--- src/rtl/aim_layer_sched_pkg.sv ---
`default_nettype none
// ============================================================================
// Module   : aim_pkg
// Purpose  : Shared widths, FSM state encoding and packed vector types for
//            the AIM ternary layer scheduler.
// Revision : 1.0 - initial release
// ============================================================================
package aim_pkg;

  localparam int ACT_W = 9;
  localparam int WT_W  = 2;
  localparam int RES_W = 12;
  localparam int N_IN  = 8;

  typedef enum logic [2:0] {
    IDLE      = 3'd0,
    FETCH     = 3'd1,
    WAIT_MEM  = 3'd2,
    ISSUE     = 3'd3,
    WAIT_CORE = 3'd4,
    EMIT      = 3'd5
  } state_t;

  // Element [0] sits in the least significant bits (A1 / W1).
  typedef logic [N_IN-1:0][ACT_W-1:0] act_vec_t;
  typedef logic [N_IN-1:0][WT_W-1:0]  wt_row_t;

  // Clamp a negative signed result to zero; positive values pass unchanged.
  function automatic logic [RES_W-1:0] relu_clamp(input logic [RES_W-1:0] v);
    return v[RES_W-1] ? '0 : v;
  endfunction

endpackage
`default_nettype wire

--- src/rtl/aim_sched_timeout.sv ---
`default_nettype none
// ============================================================================
// Module   : aim_sched_timeout
// Purpose  : Loadable down-counter guarding the wait for the neuron core.
//            Loaded on the cycle the core is issued; o_expire rises
//            CORE_TIMEOUT-1 cycles after the core_start cycle, so the row is
//            emitted CORE_TIMEOUT cycles after core_start.
// Revision : 1.0 - initial release
// ============================================================================
module aim_sched_timeout #(
  parameter int CORE_TIMEOUT = 64
) (
  input  logic clk,
  input  logic rst_n,
  input  logic i_load,
  output logic o_expire
);

  localparam int CNT_W = $clog2(CORE_TIMEOUT + 1);
  localparam logic [CNT_W-1:0] LOAD_VAL = CNT_W'(CORE_TIMEOUT - 1);

  logic [CNT_W-1:0] r_cnt;

  // Reload on issue, then count down to zero and hold there.
  always_ff @(posedge clk) begin
    if (!rst_n) begin
      r_cnt <= '0;
    end else if (i_load) begin
      r_cnt <= LOAD_VAL;
    end else if (r_cnt != '0) begin
      r_cnt <= r_cnt - CNT_W'(1);
    end
  end

  assign o_expire = (r_cnt == '0);

endmodule
`default_nettype wire

--- src/rtl/aim_layer_sched.sv ---
`default_nettype none
// ============================================================================
// Module   : aim_layer_sched
// Purpose  : Sequences one fully connected ternary layer through a shared
//            8-input AIM neuron core. Rows of all-zero weights skip the core.
//            Optional build macro AIM_SCHED_RELU_EN clamps negative core
//            results to zero.
// Revision : 1.0 - initial release
// ============================================================================
module aim_layer_sched
  import aim_pkg::*;
#(
  parameter int NUM_NEURONS  = 16,
  parameter int IDX_W        = (NUM_NEURONS > 1) ? $clog2(NUM_NEURONS) : 1,
  parameter int CORE_TIMEOUT = 64
) (
  input  logic             clk,
  input  logic             rst_n,
  input  logic             start,
  input  logic [71:0]      act_in,
  output logic             busy,
  output logic             layer_done,
  output logic             err,
  output logic [IDX_W-1:0] wrom_addr,
  output logic             wrom_rd,
  input  logic [15:0]      wrom_data,
  output logic             core_start,
  output logic [71:0]      core_act,
  output logic [15:0]      core_wt,
  input  logic             core_done,
  input  logic [11:0]      core_result,
  output logic             res_valid,
  input  logic             res_ready,
  output logic [11:0]      res_data,
  output logic [IDX_W-1:0] res_idx
);

  state_t           r_state;
  logic [IDX_W-1:0] r_row;
  act_vec_t         r_act;
  wt_row_t          r_wt;
  logic             r_busy;
  logic             r_layer_done;
  logic             r_err;
  logic             r_rd;
  logic             r_core_start;
  logic             r_valid;
  logic [RES_W-1:0] r_res;

  logic             w_tmo_load;
  logic             w_expire;
  logic             w_last;
  logic [RES_W-1:0] w_core_val;

  // The watchdog is armed on the same edge that raises core_start.
  assign w_tmo_load = (r_state == WAIT_MEM) && (wrom_data != '0);
  assign w_last     = (r_row == IDX_W'(NUM_NEURONS - 1));

`ifdef AIM_SCHED_RELU_EN
  assign w_core_val = relu_clamp(core_result);
`else
  assign w_core_val = core_result;
`endif

  aim_sched_timeout #(
    .CORE_TIMEOUT (CORE_TIMEOUT)
  ) u_timeout (
    .clk      (clk),
    .rst_n    (rst_n),
    .i_load   (w_tmo_load),
    .o_expire (w_expire)
  );

  // Layer sequencer: fetch row, optionally run the core, emit, advance.
  always_ff @(posedge clk) begin
    if (!rst_n) begin
      r_state      <= IDLE;
      r_row        <= '0;
      r_act        <= '0;
      r_wt         <= '0;
      r_busy       <= 1'b0;
      r_layer_done <= 1'b0;
      r_err        <= 1'b0;
      r_rd         <= 1'b0;
      r_core_start <= 1'b0;
      r_valid      <= 1'b0;
      r_res        <= '0;
    end else begin
      r_rd         <= 1'b0;
      r_core_start <= 1'b0;
      r_layer_done <= 1'b0;
      case (r_state)
        IDLE: begin
          if (start) begin
            r_act   <= act_in;
            r_row   <= '0;
            r_err   <= 1'b0;
            r_busy  <= 1'b1;
            r_rd    <= 1'b1;
            r_state <= FETCH;
          end
        end
        FETCH: begin
          r_state <= WAIT_MEM;
        end
        WAIT_MEM: begin
          r_wt <= wrom_data;
          if (wrom_data == '0) begin
            r_res   <= '0;
            r_valid <= 1'b1;
            r_state <= EMIT;
          end else begin
            r_core_start <= 1'b1;
            r_state      <= ISSUE;
          end
        end
        ISSUE: begin
          r_state <= WAIT_CORE;
        end
        WAIT_CORE: begin
          // core_done has priority over a coincident expiry.
          if (core_done) begin
            r_res   <= w_core_val;
            r_valid <= 1'b1;
            r_state <= EMIT;
          end else if (w_expire) begin
            r_err   <= 1'b1;
            r_res   <= '0;
            r_valid <= 1'b1;
            r_state <= EMIT;
          end
        end
        EMIT: begin
          if (r_valid && res_ready) begin
            r_valid <= 1'b0;
            if (w_last) begin
              r_layer_done <= 1'b1;
              r_busy       <= 1'b0;
              r_state      <= IDLE;
            end else begin
              r_row   <= r_row + IDX_W'(1);
              r_rd    <= 1'b1;
              r_state <= FETCH;
            end
          end
        end
        default: begin
          r_state <= IDLE;
        end
      endcase
    end
  end

  assign busy       = r_busy;
  assign layer_done = r_layer_done;
  assign err        = r_err;
  assign wrom_addr  = r_row;
  assign wrom_rd    = r_rd;
  assign core_start = r_core_start;
  assign core_act   = r_act;
  assign core_wt    = r_wt;
  assign res_valid  = r_valid;
  assign res_data   = r_res;
  assign res_idx    = r_row;

endmodule
`default_nettype wire

--- config.mk ---
export PLATFORM = ihp-sg13g2
export DESIGN_NAME = aim_layer_sched
export DESIGN_NICKNAME = d
export VERILOG_FILES = /design/src/rtl/aim_layer_sched_pkg.sv /design/src/rtl/aim_sched_timeout.sv /design/src/rtl/aim_layer_sched.sv
export SDC_FILE = /design/constraint.sdc
export NUM_CORES = 1
export LEC_CHECK = 0
export BUFFER_PORTS_ARGS = -buffer_cell sg13g2_buf_2
export CAP_MARGIN = 25
export CORE_ASPECT_RATIO = 0.7
export CORE_MARGIN = 20
export CORE_UTILIZATION = 46
export DETAILED_ROUTE_END_ITERATION = 12
export PLACE_DENSITY_LB_ADDON = 0.3
export SLEW_MARGIN = 20
export SYNTH_ARGS = -nofsm -noshare
export SYNTH_HDL_FRONTEND = slang
export SYNTH_SLANG_ARGS = --single-unit
--- constraint.sdc ---
create_clock -name clk -period 1.2 [get_ports clk]
set_clock_uncertainty 0.15 [all_clocks]
set_input_delay 0.12 -clock clk [delete_from_list [all_inputs] [get_ports clk]]
set_output_delay 0.12 -clock clk [all_outputs]
set_load 0.005 [all_outputs]
==> impl_metrics.py, run 1 <==
metrics = {
    "worst_setup_path": {
        "timing.critical_path.from": "r_state[2]",
        "critical_path.max_fanout": 8,
        "path_cells": "buf_2 > nand2_1 > o21ai_1 > a22oi_1 > buf_1 > a221oi_1",
        "timing.rr.start": "r_state[2]",
        "crit_path_top_delay_cell": "sg13g2_dfrbpq_2",
        "setup.worst_path.class": "flop to flop",
        "worstSetupStartpointType": "flop",
        "cp_slowest_stage_delay_ps": 240,
        "end_kind": "flop",
        "crit_required_ps": 1250,
        "worst-endpoint-arrival_ps": 1410,
    },
    "drt": {
        "total_routed_wire_length_on_the_metal2_layer_um": 18800,
        "avgViaCountPerCell": 5.86,
        "detail_route.iter0.violations": 630,
        "metal4_routed_length_um": 3150,
        "drcViolationCount": 0,
        "highest-signal-layer": "Metal5",
        "route.final.wire_length_um": 36000,
        "vias": 6710,
        "routedWlPerCell_um": 31.4,
        "metal3_length_um": 14000,
        "drtPass1Iterations": 4,
        "post_route_antenna_net_violation_count": 0,
    },
    "clock_network": {
        "h-tree-depth": 5,
        "clk_pin_slew_ps": 20,
        "root_buffer": "sg13g2_buf_8",
        "cts.sink_count": 120,
        "tritoncts": "built",
        "clk_path_buf_depth": 3,
        "cts_buffers": 49,
        "clk-insertion-delay-late_ps": 370,
    },
    "status": {
        "failed_checks": "max-fanout violations, negative setup slack",
        "outcome": "finished, violations left",
    },
    "layout": {
        "layout_common_cells": "236 x sg13g2_buf_2, 120 x sg13g2_tiehi, 116 x sg13g2_dfrbpq_1",
        "post_route_cells_drive_above_1_share": 0.408,
        "syn_to_final_growth_pct": 82.8,
        "filler_cell_count": 532,
        "final_design_area_no_fill_sq_mm": 0.0180,
        "multi_input_area_sq_mm": 0.00406,
        "finish.net_count": 1245,
        "layout_commonest_cell": "sg13g2_buf_2",
        "regArea_sq_mm": 0.00589,
        "n_antenna_cell": 0,
    },
    "timing": {
        "final-max-slew-violation-count": 0,
        "timing.final.crit_period_ps": 1360,
        "final.period_utilization": 1.13,
        "final_critical_path_setup_slack_ps": -157,
        "report.final.hold_viol_count": 0,
        "timing.hold.ws_ps": 11.7,
        "fanout_violations": 1,
        "setup-violations-final": 95,
        "fmax_mhz": 737,
        "setup_repair_after_global_routing_missed_its_margin": "true",
        "worst_pin_slew_ps": 237,
        "final.setup.tns_ps": -3840,
        "slew_headroom": 0.905,
    },
    "global_routing": {
        "globalRouteTotalUtil": 0.119,
        "grt_pass1_vias": 6383,
        "antenna_found_initial": 0,
        "largest_net_degree_at_the_start_of_global_routing": 17,
        "global_route.overflow_total": 0,
        "first_pass_grt_wire_length_um": 46900,
    },
    "flow_run": {
        "max-cap-violations": 0,
    },
    "place": {
        "hpwlAfterDp_um": 21000,
        "port_buffer_cells": 218,
        "postPlaceCellArea_sq_mm": 0.0131,
        "routabilityCongestion": 0.577,
        "post-place-ws_ps": -304,
    },
    "yosys": {
        "synth.mux.area_fraction": 0.00185,
        "post_synth_main_area_contributors": "sg13g2_dfrbpq_1 60%, sg13g2_a21oi_1 9.4%, sg13g2_nand2_1 8.8%, sg13g2_nand3_1 8.5%, sg13g2_buf_1 2.7%",
        "syn-instance-count": 568,
        "synthXorXnorAreaFrac": 0.00443,
        "synth_cell_type_count": 31,
        "synth_top_area_share": 0.598,
        "mean_syn_cell_area_sq_um": 17.3,
        "yosys_register_bits": 120,
        "yosys_warnings": 1,
        "compound_cell_area_share_of_the_yosys_netlist": 0.116,
        "netlist.top_cell.by_area": "sg13g2_dfrbpq_1",
        "dominantRegCellSynth": "sg13g2_dfrbpq_1",
        "simple_gate_share_of_the_synthesized_area": 0.226,
        "seq_area_frac_synth": 0.598,
        "dominant_combinational_cell_family_by_area_after_synthesis": "simple AND/OR/NAND/NOR gates",
        "mappedNetlistArea_sq_mm": 0.00983,
    },
    "power": {
        "vdd.ir_drop.worst_v": 0.0309,
        "post-layout-total-power_uw": 18800,
        "power_per_cell_area_mw_per_mm2": 1050,
        "power_leakage_uw": 0.375,
    },
    "die": {
        "tap-cell-count": 0,
        "total_die_area_sq_mm": 0.0348,
        "fp-row-count": 31,
        "core-area_sq_mm": 0.0204,
        "floorplan.die.height_um": 162,
        "boundary_pin_count": 219,
        "floorplan.initialDensity": 0.481,
        "width_of_the_chip_um": 215,
    },
    "worst_hold_path": {
        "hold_path_startpoint": "wrom_data[13]",
        "worst_hold_path_type": "input port to flop",
    },
}
[synth_stat cells, types with 2 or more instances]
| library cell | instances |
|---|---|
| sg13g2_a21oi_1 | 102 |
| sg13g2_a22oi_1 | 2 |
| sg13g2_and2_1 | 5 |
| sg13g2_and3_1 | 3 |
| sg13g2_buf_1 | 37 |
| sg13g2_buf_2 | 13 |
| sg13g2_buf_4 | 2 |
| sg13g2_buf_8 | 3 |
| sg13g2_dfrbpq_1 | 120 |
| sg13g2_inv_1 | 7 |
| sg13g2_nand2_1 | 119 |
| sg13g2_nand2b_1 | 7 |
| sg13g2_nand3_1 | 92 |
| sg13g2_nand4_1 | 3 |
| sg13g2_nor2_1 | 6 |
| sg13g2_nor2b_1 | 3 |
| sg13g2_nor3_1 | 3 |
| sg13g2_nor4_1 | 3 |
| sg13g2_nor4_2 | 4 |
| sg13g2_o21ai_1 | 18 |
| sg13g2_or3_1 | 2 |
| sg13g2_or4_1 | 3 |
| sg13g2_xor2_1 | 3 |
[what timing repair did]
item,4_1_cts,5_1_grt
pin swaps,8,96
endpoints found under the hold margin,106,0
hold buffers,103,0
setup buffers,9,13
endpoints found under the setup margin,72,115
gates resized for setup,16,222
[power by group]
| part | internal (uW) | switching, uW |
|---|---|---|
| Sequential | 6540 | 405 |
| Combinational | 3400 | 2840 |
| Clock | 3960 | 1650 |
| Total | 13900 | 4900 |
[cells by family after synthesis]
logic type / after synthesis
compound gates: 124
xor+xnor: 3
buf+inv: 62
flops: 120
mux: 1
other cells: 1
simple gates: 257
[routing by layer]
metal	global-route usage	up-vias
Metal3	0.170	421
Metal5	0	-
Metal4	0.0107	9
Metal1	-	3085
Metal2	0.315	3195
[worst max-delay path, delay by kind of cell (launching register included)]
kind	cells	cell delay, ps
DFF	1	240
buffers and inverters	2	220
and+or+nand+nor	1	80
AOI/OAI and AO/OA	3	510
[cell type report]
cell class,count,area share
flip-flops and latches,120,0.328
repair buffers,457,0.310
multi-input cells,385,0.226
clock buffers,49,0.0837
tie cells,120,0.0485
clock inverters,8,0.00242
inverters,7,0.00212
[per-stage QoR]
step | instances | util
finish | 1146 | 0.880
global route | 1146 | 0.880
detailed placement | 967 | 0.643
global placement | 967 | 0.643
floorplan | 687 | -
CTS | 1136 | 0.807
[registers in the layout, indices dropped and copies added, names as in the netlist]
name and flops:
core_act 72, core_wt 16, res_data 12, u_timeout.r_cnt 7, res_idx 4, r_state 3, busy 1, core_start 1
err 1, layer_done 1, res_valid 1, wrom_rd 1
[final timing paths]
path,endpoint,slack (ps),cells past startpoint
min reg2reg,err,140,2
max,r_state[2],-160,6
max reg2reg,r_state[2],-160,6
min,res_valid,10,6
Note: power is estimated with default switching activity, not from simulation.
==> run 2, diff against run 1 <==
--- a/config.mk
+++ b/config.mk
@@ -9,8 +9,9 @@
 export CAP_MARGIN = 25
 export CORE_ASPECT_RATIO = 0.7
 export CORE_MARGIN = 20
-export CORE_UTILIZATION = 46
+export CORE_UTILIZATION = 50
 export DETAILED_ROUTE_END_ITERATION = 12
+export GPL_ROUTABILITY_DRIVEN = 0
 export PLACE_DENSITY_LB_ADDON = 0.3
 export SLEW_MARGIN = 20
 export SYNTH_ARGS = -nofsm -noshare
==> constraint.sdc (replaced) <==
create_clock -name clk -period 1.56 [get_ports clk]
set_clock_uncertainty 0.15 [all_clocks]
set_input_delay 0.156 -clock clk [delete_from_list [all_inputs] [get_ports clk]]
set_output_delay 0.156 -clock clk [all_outputs]
set_load 0.005 [all_outputs]
==> impl_metrics.py, run 2 (synthesis results as in run 1) <==
metrics = {
    "layout": {
        "finish.net_count": 1194,
        "end_of_flow_core_utilization": 0.850,
        "post_route_cells_drive_above_1_share": 0.258,
        "final_design_area_no_fill_sq_mm": 0.0161,
        "finalNonFillerCells": 1095,
        "syn_to_final_growth_pct": 63.8,
        "n_antenna_cell": 0,
        "filler_cell_count": 625,
        "largest_register_ff_count": 72,
        "layout_commonest_cell": "sg13g2_buf_2",
        "layout_common_cells": "225 x sg13g2_buf_2, 120 x sg13g2_dfrbpq_1, 120 x sg13g2_tiehi",
    },
    "status": {
        "outcome": "finished, violations left",
        "failed_checks": "max-fanout violations",
    },
    "die": {
        "core-area_sq_mm": 0.0189,
        "total_die_area_sq_mm": 0.0327,
        "tap-cell-count": 0,
        "floorplan.die.height_um": 157,
        "fp-row-count": 30,
        "boundary_pin_count": 219,
        "floorplan.initialDensity": 0.519,
        "width_of_the_chip_um": 208,
    },
    "place": {
        "dp_cells": 932,
        "port_buffer_cells": 218,
        "postPlaceCellArea_sq_mm": 0.0128,
        "post-place-ws_ps": 100,
        "hpwlAfterDp_um": 21000,
    },
    "worst_setup_path": {
        "setup.worst_path.class": "flop to flop",
        "critical_path.max_fanout": 8,
        "crit_required_ps": 1630,
        "end_kind": "flop",
        "worst-endpoint-arrival_ps": 1580,
        "worstSetupStartpointType": "flop",
    },
    "timing": {
        "timing.final.crit_period_ps": 1510,
        "fmax_mhz": 661,
        "final.setup.tns_ps": 0,
        "worst_pin_slew_ps": 278,
        "final-max-slew-violation-count": 0,
        "setup-violations-final": 0,
        "fanout_violations": 1,
        "report.final.hold_viol_count": 0,
        "setup_repair_after_global_routing_missed_its_margin": "false",
        "final.period_utilization": 0.969,
        "slew_headroom": 0.889,
        "final_critical_path_setup_slack_ps": 48.0,
    },
    "drt": {
        "post_route_antenna_net_violation_count": 0,
        "drtPass1Iterations": 5,
        "avgViaCountPerCell": 5.83,
        "routedWlPerCell_um": 30.1,
        "route.final.wire_length_um": 33000,
        "vias": 6380,
        "detail_route.iter0.violations": 597,
        "drcViolationCount": 0,
    },
    "global_routing": {
        "global_route.overflow_total": 0,
        "globalRouteTotalUtil": 0.134,
        "antenna_found_initial": 0,
        "largest_net_degree_at_the_start_of_global_routing": 17,
        "first_pass_grt_wire_length_um": 47900,
        "grt_pass1_vias": 6293,
    },
    "power": {
        "p_seq_frac": 0.428,
        "power_leakage_uw": 0.339,
        "power_per_cell_area_mw_per_mm2": 767,
        "power.switching_fraction": 0.255,
        "portion_of_total_power_attributed_to_combinational_logic": 0.224,
        "power.share.clock": 0.348,
        "p_int_uw": 9200,
        "switching_power_uw": 3140,
        "vdd.ir_drop.worst_v": 0.0129,
    },
    "clock_network": {
        "clk_pin_slew_ps": 20,
        "clk-insertion-delay-late_ps": 360,
        "root_buffer": "sg13g2_buf_8",
        "cts.sink_count": 120,
        "h-tree-depth": 5,
        "tritoncts": "built",
        "clk_path_buf_depth": 3,
        "cts_buffers": 49,
    },
    "flow_run": {
        "max-cap-violations": 0,
    },
    "worst_hold_path": {
        "worst_hold_path_type": "input port to flop",
    },
}
run 2: timing repair:
item / in CTS / in global routing
hold endpoints to repair: 107 / 0
setup buffers: 0 / 0
resized for setup: 0 / 2
endpoints found under the setup margin: 0 / 7
hold buffers: 106 / 0
run 2: path summary, 6_finish.rpt:
kind / startpoint / to / slack, ps / cells after the start
min reg2reg: core_act[7] / core_act[7] / 140 / 2
max reg2reg: r_state[1] / core_act[63] / 50 / 5
max: r_state[1] / core_act[63] / 50 / 5
min: res_ready / layer_done / 70 / 4
run 2: stage by stage:
stage                     total power, uW  hold slack [ps]
after floorplan                      6660              102
after global placement               7590              132
after detailed placement             7710              138
after CTS                           12200             40.5
after global routing                12800             70.8
final                               12300             68.4
run 2: layout make-up:
type / count / area (sq um) / area share
Inverter: 7 / 38.1 / 0.00237
Clock inverter: 8 / 43.5 / 0.00270
Tie cell: 120 / 871 / 0.0541
Sequential cell: 120 / 5880 / 0.365
Multi-Input combinational cell: 385 / 3420 / 0.212
Timing Repair Buffer: 406 / 4350 / 0.270
Clock buffer: 49 / 1500 / 0.0934
run 2: power groups by stage:
stage	clock network [uW]	registers, uW	logic [uW]
global placement	0	5250	2340
global route	4460	5320	2980
floorplan	0	5230	1430
detailed placement	0	5290	2420
CTS	4280	5260	2620
finish	4300	5290	2760
run 2: critical path, cell delays in order, from the launching register on:
cell and delay (ps):
sg13g2_dfrbpq_1 220, sg13g2_nor3_2 250, sg13g2_buf_1 280, sg13g2_buf_1 220, sg13g2_nand3_1 140, sg13g2_a21oi_1 120
run 2: routing by layer:
metal   wire length [um]  GRT usage  vias up
Metal2             16800      0.354     3006
Metal1                 -          -     2973
Metal4              2820     0.0166       10
Metal3             13200      0.186      391
Metal5                76          0        -
==> run 3, diff against run 2 <==
--- a/config.mk
+++ b/config.mk
@@ -5,12 +5,12 @@
 export SDC_FILE = /design/constraint.sdc
 export NUM_CORES = 1
 export LEC_CHECK = 0
-export BUFFER_PORTS_ARGS = -buffer_cell sg13g2_buf_2
 export CAP_MARGIN = 25
 export CORE_ASPECT_RATIO = 0.7
 export CORE_MARGIN = 20
-export CORE_UTILIZATION = 50
+export CORE_UTILIZATION = 55
 export DETAILED_ROUTE_END_ITERATION = 12
+export DONT_BUFFER_PORTS = 1
 export GPL_ROUTABILITY_DRIVEN = 0
 export PLACE_DENSITY_LB_ADDON = 0.3
 export SLEW_MARGIN = 20
==> constraint.sdc (replaced) <==
create_clock -name clk -period 1.4 [get_ports clk]
set_clock_uncertainty 0.15 [all_clocks]
set_input_delay 0.14 -clock clk [delete_from_list [all_inputs] [get_ports clk]]
set_output_delay 0.14 -clock clk [all_outputs]
set_load 0.005 [all_outputs]
==> impl_metrics.py, run 3 (synthesis results as in run 1) <==
metrics = {
    "status": {
        "outcome": "finished, violations left",
        "failed_checks": "negative hold slack, max-fanout violations, negative setup slack",
    },
    "global_routing": {
        "grt_pass1_vias": 5473,
        "globalRouteTotalUtil": 0.134,
        "antenna_found_initial": 0,
        "largest_net_degree_at_the_start_of_global_routing": 77,
        "global_route.overflow_total": 0,
        "first_pass_grt_wire_length_um": 44700,
    },
    "die": {
        "fp-row-count": 28,
        "floorplan.initialDensity": 0.583,
        "floorplan.die.height_um": 152,
        "tap-cell-count": 0,
        "core-area_sq_mm": 0.0169,
        "boundary_pin_count": 219,
        "total_die_area_sq_mm": 0.0303,
        "width_of_the_chip_um": 200,
    },
    "clock_network": {
        "cts.sink_count": 120,
        "h-tree-depth": 5,
        "clk-insertion-delay-late_ps": 370,
        "tritoncts": "built",
        "clk_path_buf_depth": 3,
        "root_buffer": "sg13g2_buf_8",
        "cts_buffers": 49,
        "clk_pin_slew_ps": 30,
    },
    "layout": {
        "largest_register_ff_count": 72,
        "finish.net_count": 975,
        "n_antenna_cell": 0,
        "post_route_cells_drive_above_1_share": 0.0913,
        "layout_commonest_cell": "sg13g2_tiehi",
        "end_of_flow_core_utilization": 0.850,
        "layout_common_cells": "120 x sg13g2_tiehi, 119 x sg13g2_nand2_1, 119 x sg13g2_dfrbpq_1",
        "final_design_area_no_fill_sq_mm": 0.0143,
        "syn_to_final_growth_pct": 45.9,
    },
    "worst_setup_path": {
        "worstSetupStartpointType": "flop",
        "timing.rr.start": "u_timeout.r_cnt[1]",
        "register_to_register_path_depth": 6,
        "timing.critical_path.to": "res_data[8]",
        "end_kind": "flop",
        "r2r_end": "res_data[8]",
        "worst-endpoint-arrival_ps": 1490,
        "timing.critical_path.from": "u_timeout.r_cnt[1]",
        "r2r_slack_ps": -9,
        "crit_path_top_delay_cell": "sg13g2_or4_1",
        "cp.buffers_inverters": 1,
        "cp_slowest_stage_delay_ps": 260,
        "path_depth": 6,
        "critPathTopFamily": "simple AND/OR/NAND/NOR gates",
        "path_cells": "or4_1 > or4_1 > nand2_1 > and2_2 > buf_2 > o21ai_1",
        "crit_required_ps": 1480,
        "setup.worst_path.class": "flop to flop",
        "path_common_cell": "sg13g2_or4_1",
        "critical_path.max_fanout": 4,
    },
    "place": {
        "postPlaceCellArea_sq_mm": 0.0108,
        "hpwlAfterDp_um": 18300,
        "port_buffer_cells": 0,
        "post-place-ws_ps": 17.3,
    },
    "power": {
        "power_leakage_uw": 0.307,
        "vdd.ir_drop.worst_v": 0.0195,
        "power_per_cell_area_mw_per_mm2": 947,
    },
    "drt": {
        "detail_route.iter0.violations": 502,
        "drtPass1Iterations": 5,
        "routedWlPerCell_um": 36.2,
        "drcViolationCount": 0,
        "avgViaCountPerCell": 6.55,
        "route.final.wire_length_um": 31700,
        "vias": 5737,
        "post_route_antenna_net_violation_count": 0,
    },
    "timing": {
        "final.period_utilization": 1.01,
        "worst_pin_slew_ps": 226,
        "fanout_violations": 2,
        "slew_headroom": 0.910,
        "final-max-slew-violation-count": 0,
        "report.final.hold_viol_count": 3,
        "setup-violations-final": 3,
        "fmax_mhz": 710,
        "final.setup.tns_ps": -21.3,
        "timing.final.crit_period_ps": 1410,
        "timing.hold.ws_ps": -225,
        "final_critical_path_setup_slack_ps": -9.36,
    },
    "flow_run": {
        "max-cap-violations": 0,
    },
    "worst_hold_path": {
        "worst_hold_path_type": "input port to flop",
    },
}
[run 3: cell types whose count changed in the layout (fill, tap and decap cells not counted), sizes merged]
cell | previous run | this run
dlygate4sd3 | 106 | 116
buf | 349 | 119
dlygate4sd2 | 0 | 1
[run 3: repair_timing]
item | 4_1_cts | 5_1_grt
setup buffers | 0 | 3
gates resized for setup | 0 | 19
hold buffers | 116 | 2
endpoints found under the hold margin | 117 | 74
setup endpoints to repair | 0 | 48
[run 3: layout make-up]
| cell class | count | area, sq um |
|---|---|---|
| fillers | 485 | 2520 |
| repair buffers | 187 | 2560 |
| multi-input cells | 385 | 3450 |
| clock buffers | 49 | 1500 |
| tie cells | 120 | 871 |
| inverters | 7 | 38.1 |
| clock inverters | 8 | 43.5 |
| flip-flops and latches | 120 | 5880 |
[run 3: how the worst min path moves through the flow]
stage,endpoint,startpoint,depth (start not counted)
detailed placement,res_data[5],core_result[5],2
CTS,core_wt[2],wrom_data[2],2
global route,core_wt[0],wrom_data[0],2
finish,core_wt[0],wrom_data[0],2
floorplan,res_data[0],core_result[0],2
global placement,res_data[10],core_result[10],2
[run 3: stage by stage]
stage | power, uW | std cells
2_1_floorplan | 7420 | 687
4_1_cts | 13100 | 871
5_1_grt | 14000 | 876
6_report | 13600 | 876
3_3_place_gp | 8020 | 698
3_5_place_dp | 8150 | 698
[run 3: routing by layer]
layer,GRT usage,share of wire,wire length (um),vias to the layer above
Metal2,0.333,0.48,15300,2788
Metal5,0,0.0012,39,-
Metal1,-,-,-,2529
Metal4,0.0233,0.099,3140,10
Metal3,0.196,0.42,13300,410
[run 3: where the power goes]
group / internal, uW / switching, uW
logic: 1070 / 1650
registers: 5600 / 436
clock network: 3400 / 1420
